`src/rtl/bus_arb_pkg.sv`:
```
// Shared types and constants for the serial-bus arbiter: FSM state encoding,
// preamble layout and a small constant helper.
package bus_arb_pkg;

    typedef enum logic [2:0] {
        IDLE,
        START,
        ID,
        ACK_WAIT,
        COM,
        RELEASE
    } state_t;

    localparam logic [2:0] START_PATTERN = 3'b111;
    localparam int         START_LEN     = 3;
    localparam int         ID_WIDTH      = 2;
    localparam int         ACK_LEN       = 2;

    function automatic int max_int(input int a, input int b);
        return (a > b) ? a : b;
    endfunction

endpackage

```
`src/rtl/bus_arbiter_rr_picker.sv`:
```
// Combinational round-robin picker: first requester at or above ptr, wrapping
// around; the pointer register itself lives in the parent.
module rr_picker #(
    parameter  int N  = 2,
    localparam int IW = (N > 1) ? $clog2(N) : 1
) (
    input  logic [N-1:0]  req,
    input  logic [IW-1:0] ptr,
    output logic          valid,
    output logic [IW-1:0] idx
);

    localparam logic [IW:0] NV = (IW + 1)'(N);

    logic [N-1:0]  rot;
    logic [IW-1:0] off;
    logic [IW:0]   raw;

    // Rotate so that bit 0 is the master the pointer names.
    assign rot = N'({req, req} >> ptr);

    always_comb begin
        valid = 1'b0;
        off   = '0;
        for (int i = N - 1; i >= 0; i--) begin
            if (rot[i]) begin
                valid = 1'b1;
                off   = IW'(i);
            end
        end
    end

    always_comb begin
        raw = {1'b0, ptr} + {1'b0, off};
        idx = (raw >= NV) ? IW'(raw - NV) : IW'(raw);
    end

endmodule

```
`src/rtl/bus_arbiter.sv`:
```
// Round-robin serial-bus arbiter: grants a master, sends the 111+id preamble,
// waits for the ack pair, holds COM until done. COM_WDOG_EN adds a COM watchdog.
module bus_arbiter
    import bus_arb_pkg::*;
#(
    parameter  int NUM_MASTERS = 2,
    parameter  int ACK_TIMEOUT = 8,
    parameter  int COM_TIMEOUT = 255,
    localparam int IW          = $clog2(NUM_MASTERS)
) (
    input  logic                     clk,
    input  logic                     rstN,
    input  logic [NUM_MASTERS-1:0]   req,
    input  logic [2*NUM_MASTERS-1:0] slave_id,
    input  logic [NUM_MASTERS-1:0]   done,
    input  logic                     ack,
    output logic [NUM_MASTERS-1:0]   grant,
    output logic [IW-1:0]            mux_sel,
    output logic                     bus_out,
    output logic                     com,
    output logic                     busy,
    output logic                     nack
);

`ifdef COM_WDOG_EN
    localparam bit WDOG_EN = 1'b1;
`else
    localparam bit WDOG_EN = 1'b0;
`endif
    // One shared phase counter; it only has to reach the COM limit when the watchdog exists.
    localparam int CNT_TOP = max_int(max_int(START_LEN, ACK_TIMEOUT), WDOG_EN ? COM_TIMEOUT : 0);
    localparam int CW      = $clog2(CNT_TOP);
    localparam int AW      = $clog2(ACK_LEN + 1);

    state_t                state_reg, state_next;
    logic [CW-1:0]         cnt_reg, cnt_next;
    logic [AW-1:0]         ack_run_reg, ack_run_next;
    logic [IW-1:0]         ptr_reg, idx_reg, sel_idx, pick_idx;
    logic [ID_WIDTH-1:0]   id_reg;
    logic [ID_WIDTH-1:0]   ids [NUM_MASTERS];
    logic [NUM_MASTERS-1:0] one_hot;
    logic                  pick_valid, nack_next;
    logic [NUM_MASTERS-1:0] grant_next;
    logic [IW-1:0]         mux_sel_next;
    logic                  bus_out_next, com_next, busy_next;

    rr_picker #(.N(NUM_MASTERS)) u_picker (
        .req   (req),
        .ptr   (ptr_reg),
        .valid (pick_valid),
        .idx   (pick_idx)
    );

    assign sel_idx = (state_reg == IDLE) ? pick_idx : idx_reg;

    generate
        for (genvar gi = 0; gi < NUM_MASTERS; gi++) begin : g_master
            assign ids[gi]     = slave_id[ID_WIDTH*gi +: ID_WIDTH];
            assign one_hot[gi] = (sel_idx == IW'(gi));
        end
    endgenerate

    always_ff @(posedge clk or negedge rstN) begin
        if (!rstN) state_reg <= IDLE;
        else       state_reg <= state_next;
    end

    always_comb begin
        state_next = state_reg;
        nack_next  = 1'b0;
        case (state_reg)
            IDLE:     if (pick_valid) state_next = START;
            START:    if (cnt_reg == CW'(START_LEN - 1)) state_next = ID;
            ID:       if (cnt_reg == CW'(ID_WIDTH - 1)) state_next = ACK_WAIT;
            ACK_WAIT: begin
                if (ack && ack_run_reg == AW'(ACK_LEN - 1)) begin
                    state_next = COM;
                end else if (cnt_reg == CW'(ACK_TIMEOUT - 1)) begin
                    state_next = RELEASE;
                    nack_next  = 1'b1;
                end
            end
            COM: begin
                if (done[idx_reg]) begin
                    state_next = RELEASE;
                end
`ifdef COM_WDOG_EN
                else if (cnt_reg == CW'(COM_TIMEOUT - 1)) begin
                    state_next = RELEASE;
                    nack_next  = 1'b1;
                end
`endif
            end
            RELEASE:  state_next = IDLE;
            default:  state_next = IDLE;
        endcase
    end

    // Counters restart on every state change; a low ack breaks the pair run.
    always_comb begin
        cnt_next     = '0;
        ack_run_next = '0;
        if (state_next == state_reg) begin
            if (state_reg == START || state_reg == ID || state_reg == ACK_WAIT ||
                (WDOG_EN && state_reg == COM))
                cnt_next = cnt_reg + 1'b1;
            if (state_reg == ACK_WAIT && ack)
                ack_run_next = ack_run_reg + 1'b1;
        end
    end

    always_comb begin
        grant_next   = '0;
        mux_sel_next = '0;
        bus_out_next = 1'b0;
        com_next     = 1'b0;
        busy_next    = (state_next != IDLE);
        case (state_next)
            START, ID, ACK_WAIT, COM: begin
                grant_next   = one_hot;
                mux_sel_next = sel_idx;
            end
            default: ;
        endcase
        case (state_next)
            START:   bus_out_next = START_PATTERN[2'd2 - 2'(cnt_next)];
            ID:      bus_out_next = (cnt_next == '0) ? id_reg[1] : id_reg[0];
            COM:     com_next     = 1'b1;
            default: ;
        endcase
    end

    always_ff @(posedge clk or negedge rstN) begin
        if (!rstN) begin
            cnt_reg     <= '0;
            ack_run_reg <= '0;
            ptr_reg     <= '0;
            idx_reg     <= '0;
            id_reg      <= '0;
            grant       <= '0;
            mux_sel     <= '0;
            bus_out     <= 1'b0;
            com         <= 1'b0;
            busy        <= 1'b0;
            nack        <= 1'b0;
        end else begin
            cnt_reg     <= cnt_next;
            ack_run_reg <= ack_run_next;
            grant       <= grant_next;
            mux_sel     <= mux_sel_next;
            bus_out     <= bus_out_next;
            com         <= com_next;
            busy        <= busy_next;
            nack        <= nack_next;
            if (state_reg == IDLE && pick_valid) begin
                idx_reg <= pick_idx;
                id_reg  <= ids[pick_idx];
            end
            if (state_reg == RELEASE)
                ptr_reg <= (idx_reg == IW'(NUM_MASTERS - 1)) ? '0 : idx_reg + 1'b1;
        end
    end

endmodule
```
`config.mk`:
```
export PLATFORM = ihp-sg13g2
export DESIGN_NAME = bus_arbiter
export DESIGN_NICKNAME = d
export VERILOG_FILES = /design/src/rtl/bus_arb_pkg.sv /design/src/rtl/bus_arbiter_rr_picker.sv /design/src/rtl/bus_arbiter.sv
export SDC_FILE = /design/constraint.sdc
export NUM_CORES = 1
export LEC_CHECK = 0
export ABC_AREA = 1
export BUFFER_PORTS_ARGS = -buffer_cell sg13g2_buf_2
export CAP_MARGIN = 20
export CORE_AREA = 18 18 81 84
export CTS_CLUSTER_SIZE = 6
export DETAILED_ROUTE_END_ITERATION = 10
export DIE_AREA = 0 0 99 102
export SKIP_CTS_REPAIR_TIMING = 1
export SYNTH_ARGS = -nofsm -noshare
export SYNTH_HDL_FRONTEND = slang
export SYNTH_SLANG_ARGS = --single-unit
```
`constraint.sdc`:
```
create_clock -name clk -period 1.4 [get_ports clk]
set_input_delay 0 -clock clk [delete_from_list [all_inputs] [get_ports clk]]
set_output_delay 0 -clock clk [all_outputs]
set_load 0.03 [all_outputs]
```
`ihp-sg13g2_excerpts/config.mk`:
```
# From ihp-sg13g2/config.mk (excerpt)
# A value set with ?= is a default, which the design's own settings replace.
export DONT_USE_CELLS += \
sg13g2_lgcp_1 \
sg13g2_sighold \
sg13g2_slgcp_1 \
sg13g2_dfrbp_2
export MIN_ROUTING_LAYER    ?= Metal2
export MAX_ROUTING_LAYER    ?= Metal5
```
`ihp-sg13g2_excerpts/tech.lef`:
```
# From ihp-sg13g2/lef/sg13g2_tech.lef (excerpt)
LAYER Metal1
  TYPE ROUTING ;
  DIRECTION HORIZONTAL ;
  PITCH 0.42 ;
  WIDTH 0.16 ;
END Metal1
LAYER Metal2
  TYPE ROUTING ;
  DIRECTION VERTICAL ;
  PITCH 0.48 ;
  WIDTH 0.20 ;
END Metal2
LAYER Metal3
  TYPE ROUTING ;
  DIRECTION HORIZONTAL ;
  PITCH 0.42 ;
  WIDTH 0.20 ;
END Metal3
LAYER Metal4
  TYPE ROUTING ;
  DIRECTION VERTICAL ;
  PITCH 0.48 ;
  WIDTH 0.20 ;
END Metal4
LAYER Metal5
  TYPE ROUTING ;
  DIRECTION HORIZONTAL ;
  PITCH 0.42 ;
  WIDTH 0.20 ;
END Metal5
# From ihp-sg13g2/lef/sg13g2_stdcell.lef (excerpt)
SITE CoreSite
  CLASS CORE ;
  SIZE 0.48 BY 3.78 ;
END CoreSite
```
`ihp-sg13g2_excerpts/setRC.tcl`:
```
# From ihp-sg13g2/setRC.tcl (excerpt)
# kohm/um and pF/um, for estimates until the routed wires are extracted.
set_layer_rc -layer Metal2 -resistance 2.53519E-03 -capacitance 1.69121E-04
set_layer_rc -layer Metal3 -resistance 1.54329E-03 -capacitance 1.82832E-04
set_layer_rc -layer Metal4 -resistance 6.31424E-04 -capacitance 1.66454E-04
set_layer_rc -layer Metal5 -resistance 6.84051E-04 -capacitance 8.57431E-05
set_wire_rc -signal -resistance 2.07259E-03 -capacitance 1.73072E-04
set_wire_rc -clock -resistance 2.48603E-03 -capacitance 1.44812E-04
```
`ihp-sg13g2_excerpts/cells.lib`:
```
/* An excerpt, not the whole library; the values are those that the flow read. Cells: for some kinds
   of gate, the type with the most instances after synthesis. It also covers part of the worst setup
   path after synthesis. Some of that path's arcs have their delay table, with only the index points
   near the path's slews and loads. Other cells, attributes and tables are omitted. */
/* ihp-sg13g2/lib/sg13g2_stdcell_typ_1p20V_25C.lib */
library (sg13g2_stdcell_typ_1p20V_25C) {
  delay_model : table_lookup;
  capacitive_load_unit (1,pf);
  leakage_power_unit : "1pW";
  time_unit : "1ns";
  voltage_unit : "1V";
  nom_temperature : 25;
  nom_voltage : 1.2;
  operating_conditions (sg13g2_stdcell_typ_1p20V_25C) {
    process : 1;
    temperature : 25;
    voltage : 1.2;
  }
  lu_table_template (TIMING_DELAY_7x7ds1) {
    variable_1 : input_net_transition;
    variable_2 : total_output_net_capacitance;
  }
  cell (sg13g2_dfrbpq_1) {
    area : 48.9888;
    cell_leakage_power : 510.516;
    pin (Q) {
      direction : "output";
      function : "IQ";
      max_capacitance : 0.3;
      timing () {
        related_pin : "CLK";
        timing_sense : non_unate;
        timing_type : rising_edge;
        cell_rise (TIMING_DELAY_7x7ds1) {
          index_1 ("0.0186, 0.0966, 0.174");
          index_2 ("0.0234, 0.039");
          values ( \
            "0.221556, 0.264872", \
            "0.259702, 0.303134", \
            "0.28525, 0.328671" \
          );
        }
      }
    }
    pin (CLK) {
      direction : "input";
      capacitance : 0.00276968;
    }
    pin (D) {
      direction : "input";
      capacitance : 0.00141962;
    }
    pin (RESET_B) {
      direction : "input";
      capacitance : 0.00508666;
    }
    ff (IQ,IQN) {
      clear : "RESET_B'";
      clocked_on : "CLK";
      next_state : "D";
    }
  }
  cell (sg13g2_inv_1) {
    area : 5.4432;
    cell_leakage_power : 63.0032;
    pin (Y) {
      direction : "output";
      function : "!(A)";
      max_capacitance : 0.3;
    }
    pin (A) {
      direction : "input";
      capacitance : 0.00286745;
    }
  }
  cell (sg13g2_inv_2) {
    area : 7.2576;
    pin (Y) {
      direction : "output";
      function : "!(A)";
      max_capacitance : 0.6;
      timing () {
        related_pin : "A";
        timing_sense : negative_unate;
        timing_type : combinational;
        cell_fall (TIMING_DELAY_7x7ds1) {
          index_1 ("0.0186, 0.0966, 0.174");
          index_2 ("0.001, 0.0468");
          values ( \
            "0.0173028, 0.0716669", \
            "0.0342181, 0.117249", \
            "0.0429622, 0.15119" \
          );
        }
      }
    }
    pin (A) {
      direction : "input";
      capacitance : 0.00567488;
    }
  }
  cell (sg13g2_nand2_1) {
    area : 7.2576;
    cell_leakage_power : 81.2456;
    pin (Y) {
      direction : "output";
      function : "!(A*B)";
      max_capacitance : 0.3;
      timing () {
        related_pin : "B";
        timing_sense : negative_unate;
        timing_type : combinational;
        cell_fall (TIMING_DELAY_7x7ds1) {
          index_1 ("0.0186, 0.0966, 0.174");
          index_2 ("0.001, 0.0234, 0.039");
          values ( \
            "0.0350609, 0.128175, 0.191859", \
            "0.0596944, 0.16506, 0.229528", \
            "0.0739712, 0.196359, 0.264002" \
          );
        }
      }
    }
    pin (A) {
      direction : "input";
      capacitance : 0.00288593;
    }
    pin (B) {
      direction : "input";
      capacitance : 0.00297812;
    }
  }
  cell (sg13g2_nor2_1) {
    area : 7.2576;
    cell_leakage_power : 82.9235;
    pin (Y) {
      direction : "output";
      function : "!(A+B)";
      max_capacitance : 0.3;
    }
    pin (A) {
      direction : "input";
      capacitance : 0.00304068;
    }
    pin (B) {
      direction : "input";
      capacitance : 0.00291906;
    }
  }
  cell (sg13g2_nor2_2) {
    area : 10.8864;
    pin (Y) {
      direction : "output";
      function : "!(A+B)";
      max_capacitance : 0.3;
      timing () {
        related_pin : "B";
        timing_sense : negative_unate;
        timing_type : combinational;
        cell_rise (TIMING_DELAY_7x7ds1) {
          index_1 ("0.0186, 0.0966");
          index_2 ("0.001, 0.0234");
          values ( \
            "0.0310609, 0.0993172", \
            "0.0515849, 0.133242" \
          );
        }
      }
    }
    pin (A) {
      direction : "input";
      capacitance : 0.00580332;
    }
    pin (B) {
      direction : "input";
      capacitance : 0.00560432;
    }
  }
  cell (sg13g2_o21ai_1) {
    area : 9.072;
    cell_leakage_power : 126.64;
    pin (Y) {
      direction : "output";
      function : "!((A1+A2)*B1)";
      max_capacitance : 0.3;
    }
    pin (A1) {
      direction : "input";
      capacitance : 0.00337155;
    }
    pin (A2) {
      direction : "input";
      capacitance : 0.0033406;
    }
    pin (B1) {
      direction : "input";
      capacitance : 0.00320963;
    }
  }
}
```
**The excerpt's cells in the synthesized netlist**

Instances and area:

| cell | count | area of all instances (µm²) |
|---|---|---|
| nand2_1 | 20 | 145.2 |
| dfrbpq_1 | 18 | 881.8 |
| inv_1 | 14 | 76.2 |
| nor2_1 | 6 | 43.5 |
| o21ai_1 | 5 | 45.4 |
| nor2_2 | 4 | 43.5 |
| inv_2 | 2 | 14.5 |
| other types (13) | 41 | 426.3 |
| total | 110 | 1676.4 |

**Worst setup path after synthesis, arc by arc**

OpenSTA, ideal clock, no wires.

- Path type: register to register
- Launch clock arrival: 0.0000 ns

Arc by arc:

| cell | arc | transitions | input transition (ns) | fanout | output load (pF) | cell delay (ns) |
|---|---|---|---|---|---|---|
| dfrbpq_1 | CLK -> Q | rise -> rise | 0.0000 | 5 | 0.0234 | 0.2126 |
| inv_1 | A -> Y | rise -> fall | 0.1033 | 5 | 0.0199 | 0.1082 |
| nor3_2 | C -> Y | fall -> rise | 0.0805 | 2 | 0.0062 | 0.0890 |
| nand2_1 | B -> Y | rise -> fall | 0.0845 | 1 | 0.0055 | 0.0766 |
| nand2_2 | A -> Y | fall -> rise | 0.0500 | 3 | 0.0119 | 0.0460 |
| nor2b_2 | A -> Y | rise -> fall | 0.0510 | 3 | 0.0113 | 0.0431 |
| nand2_2 | A -> Y | fall -> rise | 0.0356 | 4 | 0.0131 | 0.0434 |
| nand2_2 | A -> Y | rise -> fall | 0.0464 | 1 | 0.0055 | 0.0458 |
| nand2_2 | A -> Y | fall -> rise | 0.0379 | 2 | 0.0086 | 0.0370 |
| nand2_2 | A -> Y | rise -> fall | 0.0417 | 3 | 0.0111 | 0.0575 |
| nor2_2 | B -> Y | fall -> rise | 0.0520 | 2 | 0.0087 | 0.0652 |
| inv_2 | A -> Y | rise -> fall | 0.0591 | 2 | 0.0086 | 0.0376 |
| nor2_2 | B -> Y | fall -> rise | 0.0262 | 2 | 0.0071 | 0.0520 |
| nand2_2 | A -> Y | rise -> fall | 0.0507 | 2 | 0.0060 | 0.0482 |
| nand2_1 | A -> Y | fall -> rise | 0.0367 | 1 | 0.0031 | 0.0341 |
| nand2_1 | B -> Y | rise -> fall | 0.0324 | 1 | 0.0014 | 0.0412 |

- Arrival time: 1.0375 ns
- Required time: 1.2808 ns
- Path slack: 0.2432 ns

==> impl.org <==
** Die
- Number of rows created at floorplan :: 17
- The core region is 0.00401 mm².
- The die covers 0.0101 mm².
- Number of primary I/O pins :: 18
- Die height :: 102 µm
- Horizontal die dimension :: 99 µm
- For this configuration, the core starts out at a cell density of 41.8%.
- Tap Count :: 0

** Yosys
- A synthesized cell averages 15.2 µm².
- After synthesis the cells add up to 0.00168 mm².
- Number of nets produced by synthesis :: 121
- For this run, the number of Yosys warnings is 1.
- Yosys cell types :: 20
- Synth Register Bits :: 18
- For this run, the register share of the synthesized area comes to 52.6%.
- Synthesis produced a netlist whose cell count is 110.

** Power and ir drop
- Power Internal :: 0.00126 W
- Portion of total power attributed to sequential cells :: 54.9%
- Power spent charging and discharging nets :: 0.000567 W
- Power density over cell area :: 904 mW/mm²
- Summed over all cells, the static leakage comes to 131 nW.
- VDD IR-drop max :: 3630 µV
- Switching portion of total power :: 31.1%
- Combinational group share of total power :: 34.9%
- The clock network accounts for 10.2% of the total power.

** Route
- In the routed layout, each cell is associated on average with a via count of 5.53.
- Before antenna repair, the detailed router went through 4 iterations.
- Detailed-route wire length :: 2.85 mm
- Dividing the detail-routed wire length by the instance count gives 19.8 µm.
- Remaining DRCs :: 0
- Total vias in the final route :: 796
- Number of DRC violations after detailed-routing iteration 0 :: 60
- In this run the remaining antenna-violating nets after routing total 0.

** Timing
- The number of endpoints with negative hold slack in the final report was 0.
- After layout, the worst setup slack is 0.133 ns.
- Setup violations remaining at the end of the flow were counted as 0.
- Post-route fraction of the period consumed by the critical path :: 90.5%
- Tmin final :: 1.27 ns
- The max-slew violation count was 0.
- Number of max-fanout violations in the final report :: 0
- Max Clock Freq :: 0.789 GHz
- Normalized max-slew margin :: 91.2%
- Between clock sinks in the finished design, the worst skew comes to 0.0103 ns.
- Setup repair after global routing left no endpoint under its margin.
- Transition time at the pin with the least slew margin :: 0.220 ns
- Final hold analysis gives a worst-case slack of 0.0367 ns.
- Adding up every negative setup slack in the final design gives 0 ns.

** Setup path
- Reg-to-reg setup timing slack :: 0.13 ns
- Critical path data required time :: 1.48 ns
- Kind of critical path :: reg -> reg
- STA classifies the critical path endpoint as a flip-flop.
- Data on the critical path arrives at its endpoint at 1.35 ns.
- Peak fanout along the critical path :: 6
- The worst setup path is launched from a flip-flop.

** Place
- Count of port buffers added during placement :: 17
- Detailed placement finished with a half-perimeter wire length of 2.27 mm.
- Cell total after placement :: 130
- At the end of routability-driven placement, the weighted congestion stood at 0.449.
- DP Worst Slack :: 0.0604 ns

** Layout
- The post-route netlist has 31.9% of its cells at a drive strength greater than 1.
- In the final design database the tool counted 155 nets.
- Final Instance Count excl. Fillers :: 144
- 0 antenna diodes ended up in the layout.
- The area growth from synthesis to layout is 20.3%.

** Global routing
- The first global-routing pass estimated 4.59 mm of wire.
- The via count of the first global-routing pass came to 801.
- GR Overflow Total :: 0
- The number of antenna violations at the first check in global routing came to 0.
- Maximum number of pins on one net before global-route repair :: 9
- Total Routing Usage GR :: 4.34%

** Clocking
- Worst-Skew Late Latency :: 0.19 ns
- TritonCTS clock tree :: done
- In this run the clock root is driven by a buf_2.
- Clock tree synthesis found a total of 18 sinks.
- H-Tree Depth :: 2
- Counting along the longest clock path gives a buffer depth of 2.
- Clock tree synthesis inserted a total of 5 buffers.
- Clock-pin slew was measured on the worst setup and hold paths at 0.06 ns.

** Worst hold path
- Path type of the worst min-delay path :: in -> reg

** Status
- The run finished with clean final reports.

** Flow run
- Max-cap viol count :: 0
-- power by group through the flow --
| stage | Clock, W | Sequential [W] | Combinational [W] |
|---|---|---|---|
| after floorplan | 0 | 0.00103 | 0.000414 |
| after CTS | 0.000192 | 0.000992 | 0.000597 |
| after global routing | 0.000216 | 0.00101 | 0.000714 |
| after global placement | 0 | 0.00100 | 0.000578 |
| after detailed placement | 0 | 0.00100 | 0.000595 |
| final | 0.000186 | 0.00100 | 0.000637 |
-- critical path, stage by stage (launching register included) --
cell and delay, ns:
dfrbpq_1 0.24, nor3_2 0.16, nand2_2 0.09, buf_1 0.14, a21oi_1 0.10, a22oi_1 0.06
dlygate4sd3_1 0.39
-- synth_stat cells --
master / instances / area, µm²
nor2b_1: 2 / 18.1
o21ai_1: 5 / 45.4
nor2_2: 4 / 43.5
nand3b_1: 2 / 25.4
xnor2_1: 1 / 14.5
a21oi_1: 4 / 36.3
nor2b_2: 1 / 12.7
nor3_1: 5 / 45.4
dfrbpq_1: 18 / 882
nand4_1: 2 / 21.8
buf_1: 1 / 7.26
inv_2: 2 / 14.5
a22oi_1: 3 / 32.5
nand3_1: 6 / 54.4
nor3_2: 2 / 32.7
nand2_1: 20 / 145
nand2b_1: 3 / 27.2
nor2_1: 6 / 43.5
inv_1: 14 / 76.2
nand2_2: 9 / 98.0
-- metrics by stage --
stage	power (W)	instance area, µm²	utilization (%)
after global placement	0.00158	1850	46.2
after global routing	0.00194	2020	50.3
after CTS	0.00178	1910	47.6
after floorplan	0.00144	1680	-
final	0.00182	2020	50.3
after detailed placement	0.00160	1850	46.2
-- layer usage --
| layer | wire length, µm | up-vias | track usage (%) |
|---|---|---|---|
| Metal1 | - | 435 | - |
| Metal5 | 0 | - | 0 |
| Metal2 | 1720 | 351 | 11.8 |
| Metal4 | 53 | 0 | 0 |
| Metal3 | 1080 | 10 | 6.09 |
-- path summary, 6_finish.rpt --
kind,start,end,cells after the start
hold / removal,slave_id[0],id_reg[0],3
hold reg to reg,cnt_reg[0],cnt_reg[0],1
min in group asynchronous,rstN,state_reg[0],2
setup reg to reg,state_reg[1],id_reg[1],6
setup / recovery,state_reg[1],id_reg[1],6
max in group asynchronous,rstN,cnt_reg[2],3
-- area by class of cell --
| class | instances | area (µm²) |
|---|---|---|
| Timing Repair Buffer | 28 | 279 |
| Clock inverter | 2 | 10.9 |
| Sequential cell | 18 | 889 |
| Multi-Input combinational cell | 75 | 700 |
| Fill cell | 249 | 1990 |
| Clock buffer | 5 | 45.4 |
| Inverter | 16 | 92.5 |
-- cell families after synthesis --
group	share of synthesized area, %
and+or+nand+nor	33.9
DFF	52.6
buffers and inverters	5.84
AOI/OAI and AO/OA	6.81
xor gates and xnor gates	0.866
-- cells in the final DEF (no fill, tap or decap), types with 4 or more instances in the layout --
cell and n:
nor2_2 5, dfrbpq_1 14, buf_1 6, buf_2 22
nand2_1 20, a21oi_1 4, dfrbpq_2 4, o21ai_1 5
inv_1 15, nor3_1 5, nor2_1 5, nand2_2 9
nand3_1 6, dlygate4sd3_1 5
Note: power is estimated with default switching activity, not from simulation.
